--- src/rtl/wb_arbiter_pkg.sv ---
// Shared definitions for the two-master Wishbone arbiter: FSM state
// encoding, select width and the default watchdog timeout.
package wb_arbiter_pkg;

    typedef enum logic [1:0] {
        ARB_IDLE = 2'd0,
        ARB_GNT0 = 2'd1,
        ARB_GNT1 = 2'd2,
        ARB_TOUT = 2'd3
    } arb_state_t;

    localparam int WB_SEL_W           = 3;
    localparam int WB_DEFAULT_TIMEOUT = 255;

endpackage

--- src/rtl/wb_arbiter_if.sv ---
// One Wishbone link. The master modport drives the cycle, the slave modport
// answers it; the arbiter takes two slave-side links and one master-side link.
interface wb_arbiter_if;
    import wb_arbiter_pkg::*;

    logic                cyc;
    logic                stb;
    logic                we;
    logic [WB_SEL_W-1:0] sel;
    logic [31:0]         adr;
    logic [31:0]         wdat;
    logic [31:0]         rdat;
    logic                ack;
    logic                err;

    modport master (
        output cyc, stb, we, sel, adr, wdat,
        input  rdat, ack, err
    );

    modport slave (
        input  cyc, stb, we, sel, adr, wdat,
        output rdat, ack, err
    );

endinterface

--- src/rtl/wb_watchdog.sv ---
// Bus watchdog: counts strobed cycles without a slave response and flags
// expiry on the cycle the count reaches TIMEOUT-1, so the owner is
// terminated TIMEOUT cycles after its first unanswered strobe.
module wb_watchdog #(
    parameter int TIMEOUT = 255
) (
    input  logic clk_i,
    input  logic rst_i,
    input  logic en_i,
    input  logic clr_i,
    output logic expired_o
);

    localparam logic [15:0] LIMIT = 16'(TIMEOUT - 1);

    logic [15:0] r_count;

    // Wait counter: clear has priority, otherwise count unanswered strobes.
    always_ff @(posedge clk_i or negedge rst_i) begin
        if (!rst_i) begin
            r_count <= '0;
        end else if (clr_i) begin
            r_count <= '0;
        end else if (en_i) begin
            r_count <= r_count + 16'd1;
        end
    end

    assign expired_o = en_i && !clr_i && (r_count >= LIMIT);

endmodule

--- src/rtl/wb_arbiter.sv ---
// Two-master Wishbone arbiter sharing one slave port between instruction
// fetch (m0) and the memory stage (m1). Grant is held for as long as the
// owner keeps cyc high; a watchdog ends cycles the slave never answers.
// Optional feature macro WB_ARBITER_RR_EN: round-robin tie-break instead of
// fixed priority for master 1.
module wb_arbiter
    import wb_arbiter_pkg::*;
#(
    parameter int TIMEOUT = WB_DEFAULT_TIMEOUT
) (
    input  logic        clk_i,
    input  logic        rst_i,
    wb_arbiter_if.slave  m0,
    wb_arbiter_if.slave  m1,
    wb_arbiter_if.master s,
    output logic [1:0]  grant_o
);

    arb_state_t r_state;
    arb_state_t w_next;
    logic       r_owner;
    logic       w_granted;
    logic       w_wdEn;
    logic       w_expired;

    assign w_granted = (r_state == ARB_GNT0) || (r_state == ARB_GNT1);
    assign w_wdEn    = w_granted && s.stb && !s.ack && !s.err;

    wb_watchdog #(
        .TIMEOUT (TIMEOUT)
    ) u_watchdog (
        .clk_i     (clk_i),
        .rst_i     (rst_i),
        .en_i      (w_wdEn),
        .clr_i     (!w_wdEn),
        .expired_o (w_expired)
    );

    // State register plus the owner of the most recent grant; the owner is
    // needed to route the timeout error and doubles as the round-robin memory.
    always_ff @(posedge clk_i or negedge rst_i) begin
        if (!rst_i) begin
            r_state <= ARB_IDLE;
            r_owner <= 1'b1;
        end else begin
            r_state <= w_next;
            if (r_state == ARB_IDLE && w_next == ARB_GNT0) begin
                r_owner <= 1'b0;
            end else if (r_state == ARB_IDLE && w_next == ARB_GNT1) begin
                r_owner <= 1'b1;
            end
        end
    end

    // Next-state logic: arbitrate in IDLE, hold while the owner keeps cyc,
    // and spend exactly one cycle in TOUT after the watchdog fires.
    always_comb begin
        w_next = r_state;
        case (r_state)
            ARB_IDLE: begin
`ifdef WB_ARBITER_RR_EN
                if (m0.cyc && m1.cyc) begin
                    w_next = r_owner ? ARB_GNT0 : ARB_GNT1;
                end else if (m1.cyc) begin
                    w_next = ARB_GNT1;
                end else if (m0.cyc) begin
                    w_next = ARB_GNT0;
                end
`else
                if (m1.cyc) begin
                    w_next = ARB_GNT1;
                end else if (m0.cyc) begin
                    w_next = ARB_GNT0;
                end
`endif
            end
            ARB_GNT0: begin
                if (w_expired) begin
                    w_next = ARB_TOUT;
                end else if (!m0.cyc) begin
                    w_next = ARB_IDLE;
                end
            end
            ARB_GNT1: begin
                if (w_expired) begin
                    w_next = ARB_TOUT;
                end else if (!m1.cyc) begin
                    w_next = ARB_IDLE;
                end
            end
            ARB_TOUT: w_next = ARB_IDLE;
            default:  w_next = ARB_IDLE;
        endcase
    end

    // Bus mux: every output is gated by the state, so reset silences the bus
    // immediately and a non-owner always sees zeros.
    always_comb begin
        s.cyc   = 1'b0;
        s.stb   = 1'b0;
        s.we    = 1'b0;
        s.sel   = '0;
        s.adr   = '0;
        s.wdat  = '0;
        m0.rdat = '0;
        m0.ack  = 1'b0;
        m0.err  = 1'b0;
        m1.rdat = '0;
        m1.ack  = 1'b0;
        m1.err  = 1'b0;
        grant_o = 2'b00;
        case (r_state)
            ARB_GNT0: begin
                s.cyc   = m0.cyc;
                s.stb   = m0.stb;
                s.we    = m0.we;
                s.sel   = m0.sel;
                s.adr   = m0.adr;
                s.wdat  = m0.wdat;
                m0.rdat = s.rdat;
                m0.ack  = s.ack;
                m0.err  = s.err;
                grant_o = 2'b01;
            end
            ARB_GNT1: begin
                s.cyc   = m1.cyc;
                s.stb   = m1.stb;
                s.we    = m1.we;
                s.sel   = m1.sel;
                s.adr   = m1.adr;
                s.wdat  = m1.wdat;
                m1.rdat = s.rdat;
                m1.ack  = s.ack;
                m1.err  = s.err;
                grant_o = 2'b10;
            end
            ARB_TOUT: begin
                if (r_owner) begin
                    m1.err  = 1'b1;
                    grant_o = 2'b10;
                end else begin
                    m0.err  = 1'b1;
                    grant_o = 2'b01;
                end
            end
            default: begin
                grant_o = 2'b00;
            end
        endcase
    end

endmodule

--- src/flat_wrapper.sv ---
// flat-port wrapper written by rule: the top's interface ports become plain ports
module wb_arbiter_flat import wb_arbiter_pkg::*;
#(
    parameter int TIMEOUT = WB_DEFAULT_TIMEOUT
)
  (clk_i, rst_i, grant_o, m0_cyc, m0_stb, m0_we, m0_sel, m0_adr, m0_wdat, m0_rdat, m0_ack, m0_err, m1_cyc, m1_stb, m1_we, m1_sel, m1_adr, m1_wdat, m1_rdat, m1_ack, m1_err, s_cyc, s_stb, s_we, s_sel, s_adr, s_wdat, s_rdat, s_ack, s_err);
  wb_arbiter_if m0_i ();
  wb_arbiter_if m1_i ();
  wb_arbiter_if s_i ();
  input  logic clk_i;
  input  logic rst_i;
  output logic [1:0] grant_o;
  input wire logic [$bits(m0_i.cyc)-1:0] m0_cyc;
  input wire logic [$bits(m0_i.stb)-1:0] m0_stb;
  input wire logic [$bits(m0_i.we)-1:0] m0_we;
  input wire logic [$bits(m0_i.sel)-1:0] m0_sel;
  input wire logic [$bits(m0_i.adr)-1:0] m0_adr;
  input wire logic [$bits(m0_i.wdat)-1:0] m0_wdat;
  output wire logic [$bits(m0_i.rdat)-1:0] m0_rdat;
  output wire logic [$bits(m0_i.ack)-1:0] m0_ack;
  output wire logic [$bits(m0_i.err)-1:0] m0_err;
  input wire logic [$bits(m1_i.cyc)-1:0] m1_cyc;
  input wire logic [$bits(m1_i.stb)-1:0] m1_stb;
  input wire logic [$bits(m1_i.we)-1:0] m1_we;
  input wire logic [$bits(m1_i.sel)-1:0] m1_sel;
  input wire logic [$bits(m1_i.adr)-1:0] m1_adr;
  input wire logic [$bits(m1_i.wdat)-1:0] m1_wdat;
  output wire logic [$bits(m1_i.rdat)-1:0] m1_rdat;
  output wire logic [$bits(m1_i.ack)-1:0] m1_ack;
  output wire logic [$bits(m1_i.err)-1:0] m1_err;
  output wire logic [$bits(s_i.cyc)-1:0] s_cyc;
  output wire logic [$bits(s_i.stb)-1:0] s_stb;
  output wire logic [$bits(s_i.we)-1:0] s_we;
  output wire logic [$bits(s_i.sel)-1:0] s_sel;
  output wire logic [$bits(s_i.adr)-1:0] s_adr;
  output wire logic [$bits(s_i.wdat)-1:0] s_wdat;
  input wire logic [$bits(s_i.rdat)-1:0] s_rdat;
  input wire logic [$bits(s_i.ack)-1:0] s_ack;
  input wire logic [$bits(s_i.err)-1:0] s_err;
  assign m0_i.cyc = m0_cyc;
  assign m0_i.stb = m0_stb;
  assign m0_i.we = m0_we;
  assign m0_i.sel = m0_sel;
  assign m0_i.adr = m0_adr;
  assign m0_i.wdat = m0_wdat;
  assign m0_rdat = m0_i.rdat;
  assign m0_ack = m0_i.ack;
  assign m0_err = m0_i.err;
  assign m1_i.cyc = m1_cyc;
  assign m1_i.stb = m1_stb;
  assign m1_i.we = m1_we;
  assign m1_i.sel = m1_sel;
  assign m1_i.adr = m1_adr;
  assign m1_i.wdat = m1_wdat;
  assign m1_rdat = m1_i.rdat;
  assign m1_ack = m1_i.ack;
  assign m1_err = m1_i.err;
  assign s_cyc = s_i.cyc;
  assign s_stb = s_i.stb;
  assign s_we = s_i.we;
  assign s_sel = s_i.sel;
  assign s_adr = s_i.adr;
  assign s_wdat = s_i.wdat;
  assign s_i.rdat = s_rdat;
  assign s_i.ack = s_ack;
  assign s_i.err = s_err;
  wb_arbiter #(.TIMEOUT(TIMEOUT)) u_core (.clk_i(clk_i), .rst_i(rst_i), .m0(m0_i), .m1(m1_i), .s(s_i), .grant_o(grant_o));
endmodule
--- config.mk ---
export PLATFORM = ihp-sg13g2
export DESIGN_NAME = wb_arbiter_flat
export DESIGN_NICKNAME = d
export VERILOG_FILES = /design/src/rtl/wb_arbiter_pkg.sv /design/src/rtl/wb_arbiter_if.sv /design/src/rtl/wb_watchdog.sv /design/src/rtl/wb_arbiter.sv /design/src/flat_wrapper.sv
export SDC_FILE = /design/constraint.sdc
export NUM_CORES = 1
export LEC_CHECK = 0
export ABC_AREA = 1
export BUFFER_PORTS_ARGS = -buffer_cell sg13g2_buf_2
export CAP_MARGIN = 20
export CORE_AREA = 20 20 123 126
export DETAILED_ROUTE_END_ITERATION = 6
export DIE_AREA = 0 0 143 146
export GPL_TIMING_DRIVEN = 1
export PLACE_DENSITY = 0.87
export REMOVE_ABC_BUFFERS = 1
export SLEW_MARGIN = 20
export SYNTH_ARGS = -nofsm -noshare
export SYNTH_HDL_FRONTEND = slang
export SYNTH_SLANG_ARGS = --single-unit
--- constraint.sdc ---
create_clock -name clk_i -period 3.4 [get_ports clk_i]
set_input_delay 0.51 -clock clk_i [delete_from_list [all_inputs] [get_ports clk_i]]
set_output_delay 0.51 -clock clk_i [all_outputs]
set_load 0.05 [all_outputs]
; ---- Word level (Yosys, flattened, before mapping)
; Cells that the tools add are included.
[totals]
mem_bits_ro = 0
latchBits = 0
ramBits = 0
elab_cells = 47
memories = 0
output_inout_bits = 140
register_bits = 19
inputBits = 176
[classes]
magnitude_cmp = 1
add_sub_neg = 1
n_bitwise = 0
shifts = 0
reduce_logical = 11
n_div = 0
n_mux = 26
n_eq_ne = 5
mul = 0
[ops]
columns = op, n
row1 = $pmux W32 S2, 2
row2 = $mux W32, 2
row3 = $add A16 B1 Y16 const B, 1
row4 = $ge A16 B8 Y1 const B, 1
row5 = $mux W16, 1
row6 = $mux W2, 7
row7 = $pmux W1 S2, 5
row8 = $pmux W2 S4, 1
row9 = $eq A2 B2 Y1 const B, 3
row10 = $logic_and A1 B1 Y1, 6
row11 = $mux W1, 6
row12 = $pmux W2 S3, 1
row13 = $pmux W3 S2, 1
row14 = $eq A2 B1 Y1 const B, 2
row15 = $logic_not A1 Y1, 2
row16 = $logic_not A2 Y1, 1
row17 = $reduce_bool A2 Y1, 1
row18 = $logic_or A1 B1 Y1, 1

; ---- Depth between registers and ports, before layout
; Gate-level depths: netlist of run 1.
[logic_depth]
word_depth = 12
ltp_mapped = 9

; ---- Hierarchy
; From an unflattened synthesis of run 1, not the netlist that was laid out.
[hier_totals]
hier_cells = 468
area_unflattened_um2 = 4323.7
[by_module_without_submodules]
columns = mod, area_per_inst_um2, seq_area_each_um2, cells_each, instances
row1 = wb_arbiter, 2788.7, 147.0, 361, 1
row2 = wb_watchdog, 1534.9, 783.8, 107, 1

; ---- Worst setup path before layout of run 1
; Ideal clock, no wire load.
[synth_path]
path_type = reg-to-output
start = register u_core.r_state[0]
end = output port s_adr[26]
t_arrival_ns = 1.112
t_required_ns = 2.890
path_stages_with_launch = 7
slack_ns = 1.778
path_cell_list = dfrbpq_1 inv_1 nor2_1 inv_1 buf_1 buf_1 o21ai_1
[synth_via]
elab_chain_len = 2
word_cells_on_any_way = 3
classes_between = 2 x eq/ne / 1 x mux
[synth_lines]
columns = item, line_no
row1 = start: declaration, wb_arbiter.sv:19  ; arb_state_t r_state;
row2 = start signal: assignment, wb_arbiter.sv:46  ; r_state <= w_next;
row3 = $eq A2 B2 Y1 / $eq A2 B1 Y1 (equally long branches), wb_arbiter.sv:112  ; case (r_state)
row4 = $pmux W32 S2 (*), wb_arbiter.sv:112
row5 = end: declaration, flat_wrapper.sv:35  ; output wire logic [$bits(s_i.adr)-1:0] s_adr;
; Every way passes the cells marked *; elsewhere a longest branch is shown, timed or not.

; ---- Final worst setup path of run 1
[layout_path]
start = register u_core.r_state[1]
end = output port s_adr[12]
; The elaborated chain is that of the path after synthesis.

==> results of run 1 <==
## synth_stat cells
library cell	number	area, um2
and2_1	2	18.1
nand3_1	6	54.4
nor4_1	2	21.8
nor2_1	85	617
dfrbpq_1	19	931
nor2b_1	3	27.2
nor2b_2	2	25.4
nand2_1	76	552
nor3_2	2	32.7
inv_1	120	653
buf_1	22	160
a22oi_1	2	21.7
nor3_1	13	118
nand2b_2	1	14.5
o21ai_1	74	671
buf_2	1	9.07
nand2_2	3	32.7
nand4_1	2	21.8
a21o_1	1	12.7
## critical path, stage by stage, from the launching register on
cell and delay (ns):
dfrbpq_1 0.22, inv_1 0.05, nor2_1 0.24, buf_1 0.23
buf_1 0.19, buf_1 0.16, buf_1 0.18, buf_1 0.18
nand2_1 0.09, o21ai_1 0.06, buf_2 0.18
## report_power, final
group,total (W),switching [W],internal [W]
Clock,0.000102,0.0000472,0.0000548
Sequential,0.000309,0.00000240,0.000307
Combinational,0.000498,0.000349,0.000149
## sequential cells by signal, summed over array words and instances (netlist names)
signal                     flops
u_core.r_owner                 1
u_core.r_state                 2
u_core.u_watchdog.r_count     16
## layout make-up
| type | count | share of cell area (%) |
|---|---|---|
| clock inverters | 1 | 0.0777 |
| multi-input cells | 274 | 32.0 |
| repair buffers | 349 | 44.3 |
| flip-flops and latches | 19 | 13.3 |
| clock buffers | 5 | 1.04 |
| inverters | 120 | 9.32 |
## metrics by stage
step           hold WS, ns  setup slack (ns)
2_1_floorplan        0.259            -0.137
3_3_place_gp         0.272              1.24
3_5_place_dp         0.280              1.14
4_1_cts              0.291             0.927
5_1_grt              0.301             0.728
6_report             0.283             0.927
## cell families (layout without fill, tap and decap cells)
group	after synthesis	after routing
compound gates	77	77
buf+inv	143	475
simple gates	197	197
flops	19	19
## final timing paths
kind	start	end	cells after the start	slack [ns]
max	u_core.r_state[1]$_DFF_PN0_	s_adr[12]	10	0.93
min	u_core.u_watchdog.r_count[0]$_DFF_PN0_	u_core.u_watchdog.r_count[0]$_DFF_PN0_	1	0.28
max reg2reg	u_core.r_state[1]$_DFF_PN0_	u_core.u_watchdog.r_count[11]$_DFF_PN0_	8	1.64
min reg2reg	u_core.u_watchdog.r_count[0]$_DFF_PN0_	u_core.u_watchdog.r_count[0]$_DFF_PN0_	1	0.28
max in group asynchronous	rst_i	u_core.u_watchdog.r_count[4]$_DFF_PN0_	3	2.33
min in group asynchronous	rst_i	u_core.u_watchdog.r_count[14]$_DFF_PN0_	1	0.55
## per-layer routing
layer / share of wire, % / up-vias / track usage (%)
Metal3: 48 / 208 / 20.9
Metal1: - / 1972 / -
Metal5: 0.0048 / - / 0
Metal2: 47 / 1761 / 30.4
Metal4: 5.6 / 2 / 0.503
==> impl_metrics.json, run 1 <==
{
  "die_area_mm2": 0.0209,
  "multi_input_area_mm2": 0.00224,
  "fp.dieW_um": 143,
  "end_kind": "output port",
  "wl_metal2_um": 9670,
  "clkSlewWorstSetupHoldPaths_ns": 0.04,
  "p_per_area_mw_per_mm2": 130,
  "fillers": 578,
  "row_count": 27,
  "tritoncts": "built",
  "first_pass_iters": 5,
  "clkSinkCount": 19,
  "grt_pass1_wl_um": 28500,
  "fin_nets": 945,
  "regArea_um2": 931,
  "diodes": 0,
  "yosysWarnings": 1,
  "crit_type": "reg -> out",
  "maxCapViolCount": 0,
  "min_period_ns": 2.47,
  "cts_setup_buffers": 0,
  "tightest_slew_ns": 0.296,
  "min_path_type": "reg -> reg",
  "numCtsBuffers": 5,
  "final_cells": 768,
  "drv_fanout": 0,
  "avgSynthCellArea_um2": 9.16,
  "cts_resized": 0,
  "drive_gt1_share_pct": 42.7,
  "max-slew-margin-rel_pct": 88.2,
  "cts_buffer_depth": 2,
  "synth.distinct_cells": 19,
  "start_kind": "flop",
  "grt.total_usage_pct": 12.7,
  "port_buffers": 315,
  "final_cell_mix": "315 x buf_2, 121 x inv_1, 85 x nor2_1, 76 x nand2_1, 74 x o21ai_1",
  "fin_worst_skew_ns": 0.00210,
  "syn_inst": 436,
  "arrival_ns": 1.96,
  "wl_per_cell_um": 27.0,
  "wl_metal4_um": 1170,
  "synth_compound_gate_area_share_pct": 17.7,
  "hold_buffers": 0,
  "core-area_mm2": 0.0105,
  "clk_root_buffer_cell": "buf_4",
  "yosysSeqAreaShare_pct": 23.3,
  "yosys.area_share.simple_pct": 38.4,
  "rsz0062_at_grt": "false",
  "hold_viol_final": 0,
  "antenna_found_initial": 0,
  "drv_slew": 0,
  "dpl_cell_area_mm2": 0.00693,
  "fin_area_mm2": 0.00701,
  "synth_xor_area_share_pct": 0,
  "htree_levels": 2,
  "first_iter_violations": 205,
  "io_pins": 316,
  "syn_area_mm2": 0.00399,
  "grt_pass1_vias": 3553,
  "critPathRequiredTime_ns": 2.89,
  "fmax_mhz": 404,
  "area_growth_pct": 75.5,
  "power_leakage_nw": 264,
  "ant_nets": 0,
  "dr_wl_metal3_um": 9910,
  "drt_wl_total_um": 20700,
  "place.gp.congestion": 0.632,
  "routed_via_density": 5.13,
  "status": "finished clean",
  "synth_mux_area_share_pct": 0,
  "vias": 3943,
  "clock_latency_ns": 0.18,
  "gr-total-overflow": 0,
  "hpwl_um": 19100,
  "tap_cells": 0,
  "initial_core_util_pct": 38.1,
  "ys_ff_latch": 19,
  "grt_max_degree": 9,
  "crit_fanout": 8,
  "die-height_um": 146,
  "fin_crit_sh_pct": 72.7,
  "final_common_cell": "buf_2",
  "setup_violations": 0,
  "power_w": 0.000909,
  "final_util_pct": 66.8,
  "drc": 0,
  "placed_cells": 762,
  "synth_comb_area_leader": "simple AND/OR/NAND/NOR gates",
  "peakVddDrop_uv": 2040,
  "setup_tns_ns": 0
}
No activity file was read; power rests on OpenSTA's default activity.
==> run 2: changes to the inputs <==
Settings changed: CORE_AREA 20 20 123 126 to 20 20 127 130, DIE_AREA 0 0 143 146 to 0 0 147 150, PLACE_DENSITY 0.87 to 0.82.
Clock period 3.4 ns to 2.55 ns, I/O delays scaled along.
==> run 2 against run 1 <==
- sequential cell count unchanged
- sequential power increased by 34%
- cell area increased by 0.23%
- wire length increased by 2.7%
- critical endpoint is now s_adr[22]
==> impl_metrics.json, run 2 (synthesis gave the netlist of run 1 again) <==
{
  "status": "finished clean",
  "numCtsBuffers": 5,
  "dpl_cell_area_mm2": 0.00695,
  "fmax_mhz": 514,
  "area_growth_pct": 75.9,
  "regMostFlops": "u_core.u_watchdog.r_count",
  "power_w": 0.00122,
  "grt_pass1_vias": 3654,
  "clock_latency_ns": 0.19,
  "initial_core_util_pct": 35.4,
  "peakVddDrop_uv": 2840,
  "row_count": 28,
  "clkSinkCount": 19,
  "fin_area_mm2": 0.00702,
  "clk_root_buffer_cell": "buf_4",
  "cpMaxStageDelayCell": "dfrbpq_1",
  "fin_crit_sh_pct": 76.4,
  "hold_viol_final": 0,
  "grt_pass1_wl_um": 28600,
  "drv_fanout": 0,
  "min_path_type": "reg -> reg",
  "ant_nets": 0,
  "first_iter_violations": 179,
  "io_pins": 316,
  "power_leakage_nw": 313,
  "core-area_mm2": 0.0113,
  "place.gp.congestion": 0.717,
  "crit_fanout": 8,
  "start_kind": "flop",
  "cts_setup_buffers": 0,
  "tap_cells": 0,
  "p_per_area_mw_per_mm2": 173,
  "min_period_ns": 1.95,
  "grt.total_usage_pct": 12.2,
  "final_common_cell": "buf_2",
  "cts_resized": 0,
  "grt_max_degree": 9,
  "tritoncts": "built",
  "cts_buffer_depth": 2,
  "first_pass_iters": 4,
  "drt_wl_total_um": 21300,
  "gr-total-overflow": 0,
  "reg_top3": "u_core.u_watchdog.r_count x16, u_core.r_state x2, u_core.r_owner x1",
  "port_buffers": 315,
  "hold_buffers": 0,
  "vias": 3897,
  "rsz0062_at_grt": "false",
  "fin_nets": 947,
  "max-slew-margin-rel_pct": 91.0,
  "arrival_ns": 1.56,
  "tightest_slew_ns": 0.226,
  "setup_violations": 0,
  "final_cell_mix": "316 x buf_2, 121 x inv_1, 85 x nor2_1, 76 x nand2_1, 74 x o21ai_1",
  "antenna_found_initial": 0,
  "drive_gt1_share_pct": 42.7,
  "cpLargestDelayFamily": "buffers and inverters",
  "crit_chain": "inv_1 -> nor2_1 -> inv_1 -> buf_1 -> buf_1 -> buf_1 -> o21ai_1 -> buf_2",
  "htree_levels": 2,
  "critPathRequiredTime_ns": 2.17,
  "maxCapViolCount": 0,
  "crit_type": "reg -> out",
  "clkSlewWorstSetupHoldPaths_ns": 0.04,
  "max_stage_delay_ns": 0.23,
  "cp_num_buf_inv": 6,
  "diodes": 0,
  "routed_via_density": 5.06,
  "die-height_um": 150,
  "largest_reg_flops": 16,
  "hpwl_um": 19600,
  "setup_tns_ns": 0,
  "wl_per_cell_um": 27.7,
  "fp.dieW_um": 147,
  "fin_worst_skew_ns": 0.00208,
  "die_area_mm2": 0.0221,
  "drc": 0,
  "end_kind": "output port",
  "drv_slew": 0,
  "path_common_cell": "buf_1"
}
==> run 2: cell count changes in the layout (fill, tap and decap cells not counted) <==
cell   previous run  this run
buf_1            34        35
buf_2           315       316
==> run 2: power breakdown <==
part,switching (W),internal [W]
Combinational,0.000469,0.000200
Sequential,0.00000343,0.000409
Clock,0.0000616,0.0000730
==> run 2: final cells by class <==
| class | instances | area [um2] |
|---|---|---|
| flip-flops and latches | 19 | 931 |
| repair buffers | 351 | 3120 |
| clock buffers | 5 | 72.6 |
| fillers | 647 | 4250 |
| inverters | 120 | 653 |
| clock inverters | 1 | 5.44 |
| multi-input cells | 274 | 2240 |
==> run 2: path summary, 6_finish.rpt <==
kind,cells after the start,endpoint,slack (ns),from
min in group asynchronous,1,u_core.u_watchdog.r_count[14]$_DFF_PN0_,0.42,rst_i
worst min-delay path,1,u_core.u_watchdog.r_count[0]$_DFF_PN0_,0.28,u_core.u_watchdog.r_count[0]$_DFF_PN0_
worst min register to register,1,u_core.u_watchdog.r_count[0]$_DFF_PN0_,0.28,u_core.u_watchdog.r_count[0]$_DFF_PN0_
max in group asynchronous,3,u_core.u_watchdog.r_count[1]$_DFF_PN0_,1.64,rst_i
worst max register to register,9,u_core.u_watchdog.r_count[15]$_DFF_PN0_,1.17,u_core.u_watchdog.r_count[0]$_DFF_PN0_
worst max-delay path,8,s_adr[22],0.60,u_core.r_state[0]$_DFF_PN0_
==> run 2: through the flow <==
| stage | hold WS, ns | std cells | worst slack, ns | utilization (%) |
|---|---|---|---|---|
| finish | 0.283 | 770 | 0.603 | 62.3 |
| global route | 0.304 | 770 | 0.456 | 62.3 |
| CTS | 0.290 | 770 | 0.595 | 62.3 |
| detailed placement | 0.279 | 764 | 0.801 | 61.6 |
| global placement | 0.273 | 764 | 0.919 | 61.6 |
| floorplan | 0.259 | 413 | -0.859 | - |
==> run 2: metal layers <==
| layer | wire length [um] | track usage [%] |
|---|---|---|
| Metal2 | 10400 | 28.7 |
| Metal5 | 80 | 0 |
| Metal3 | 10000 | 20.7 |
| Metal4 | 812 | 0.258 |
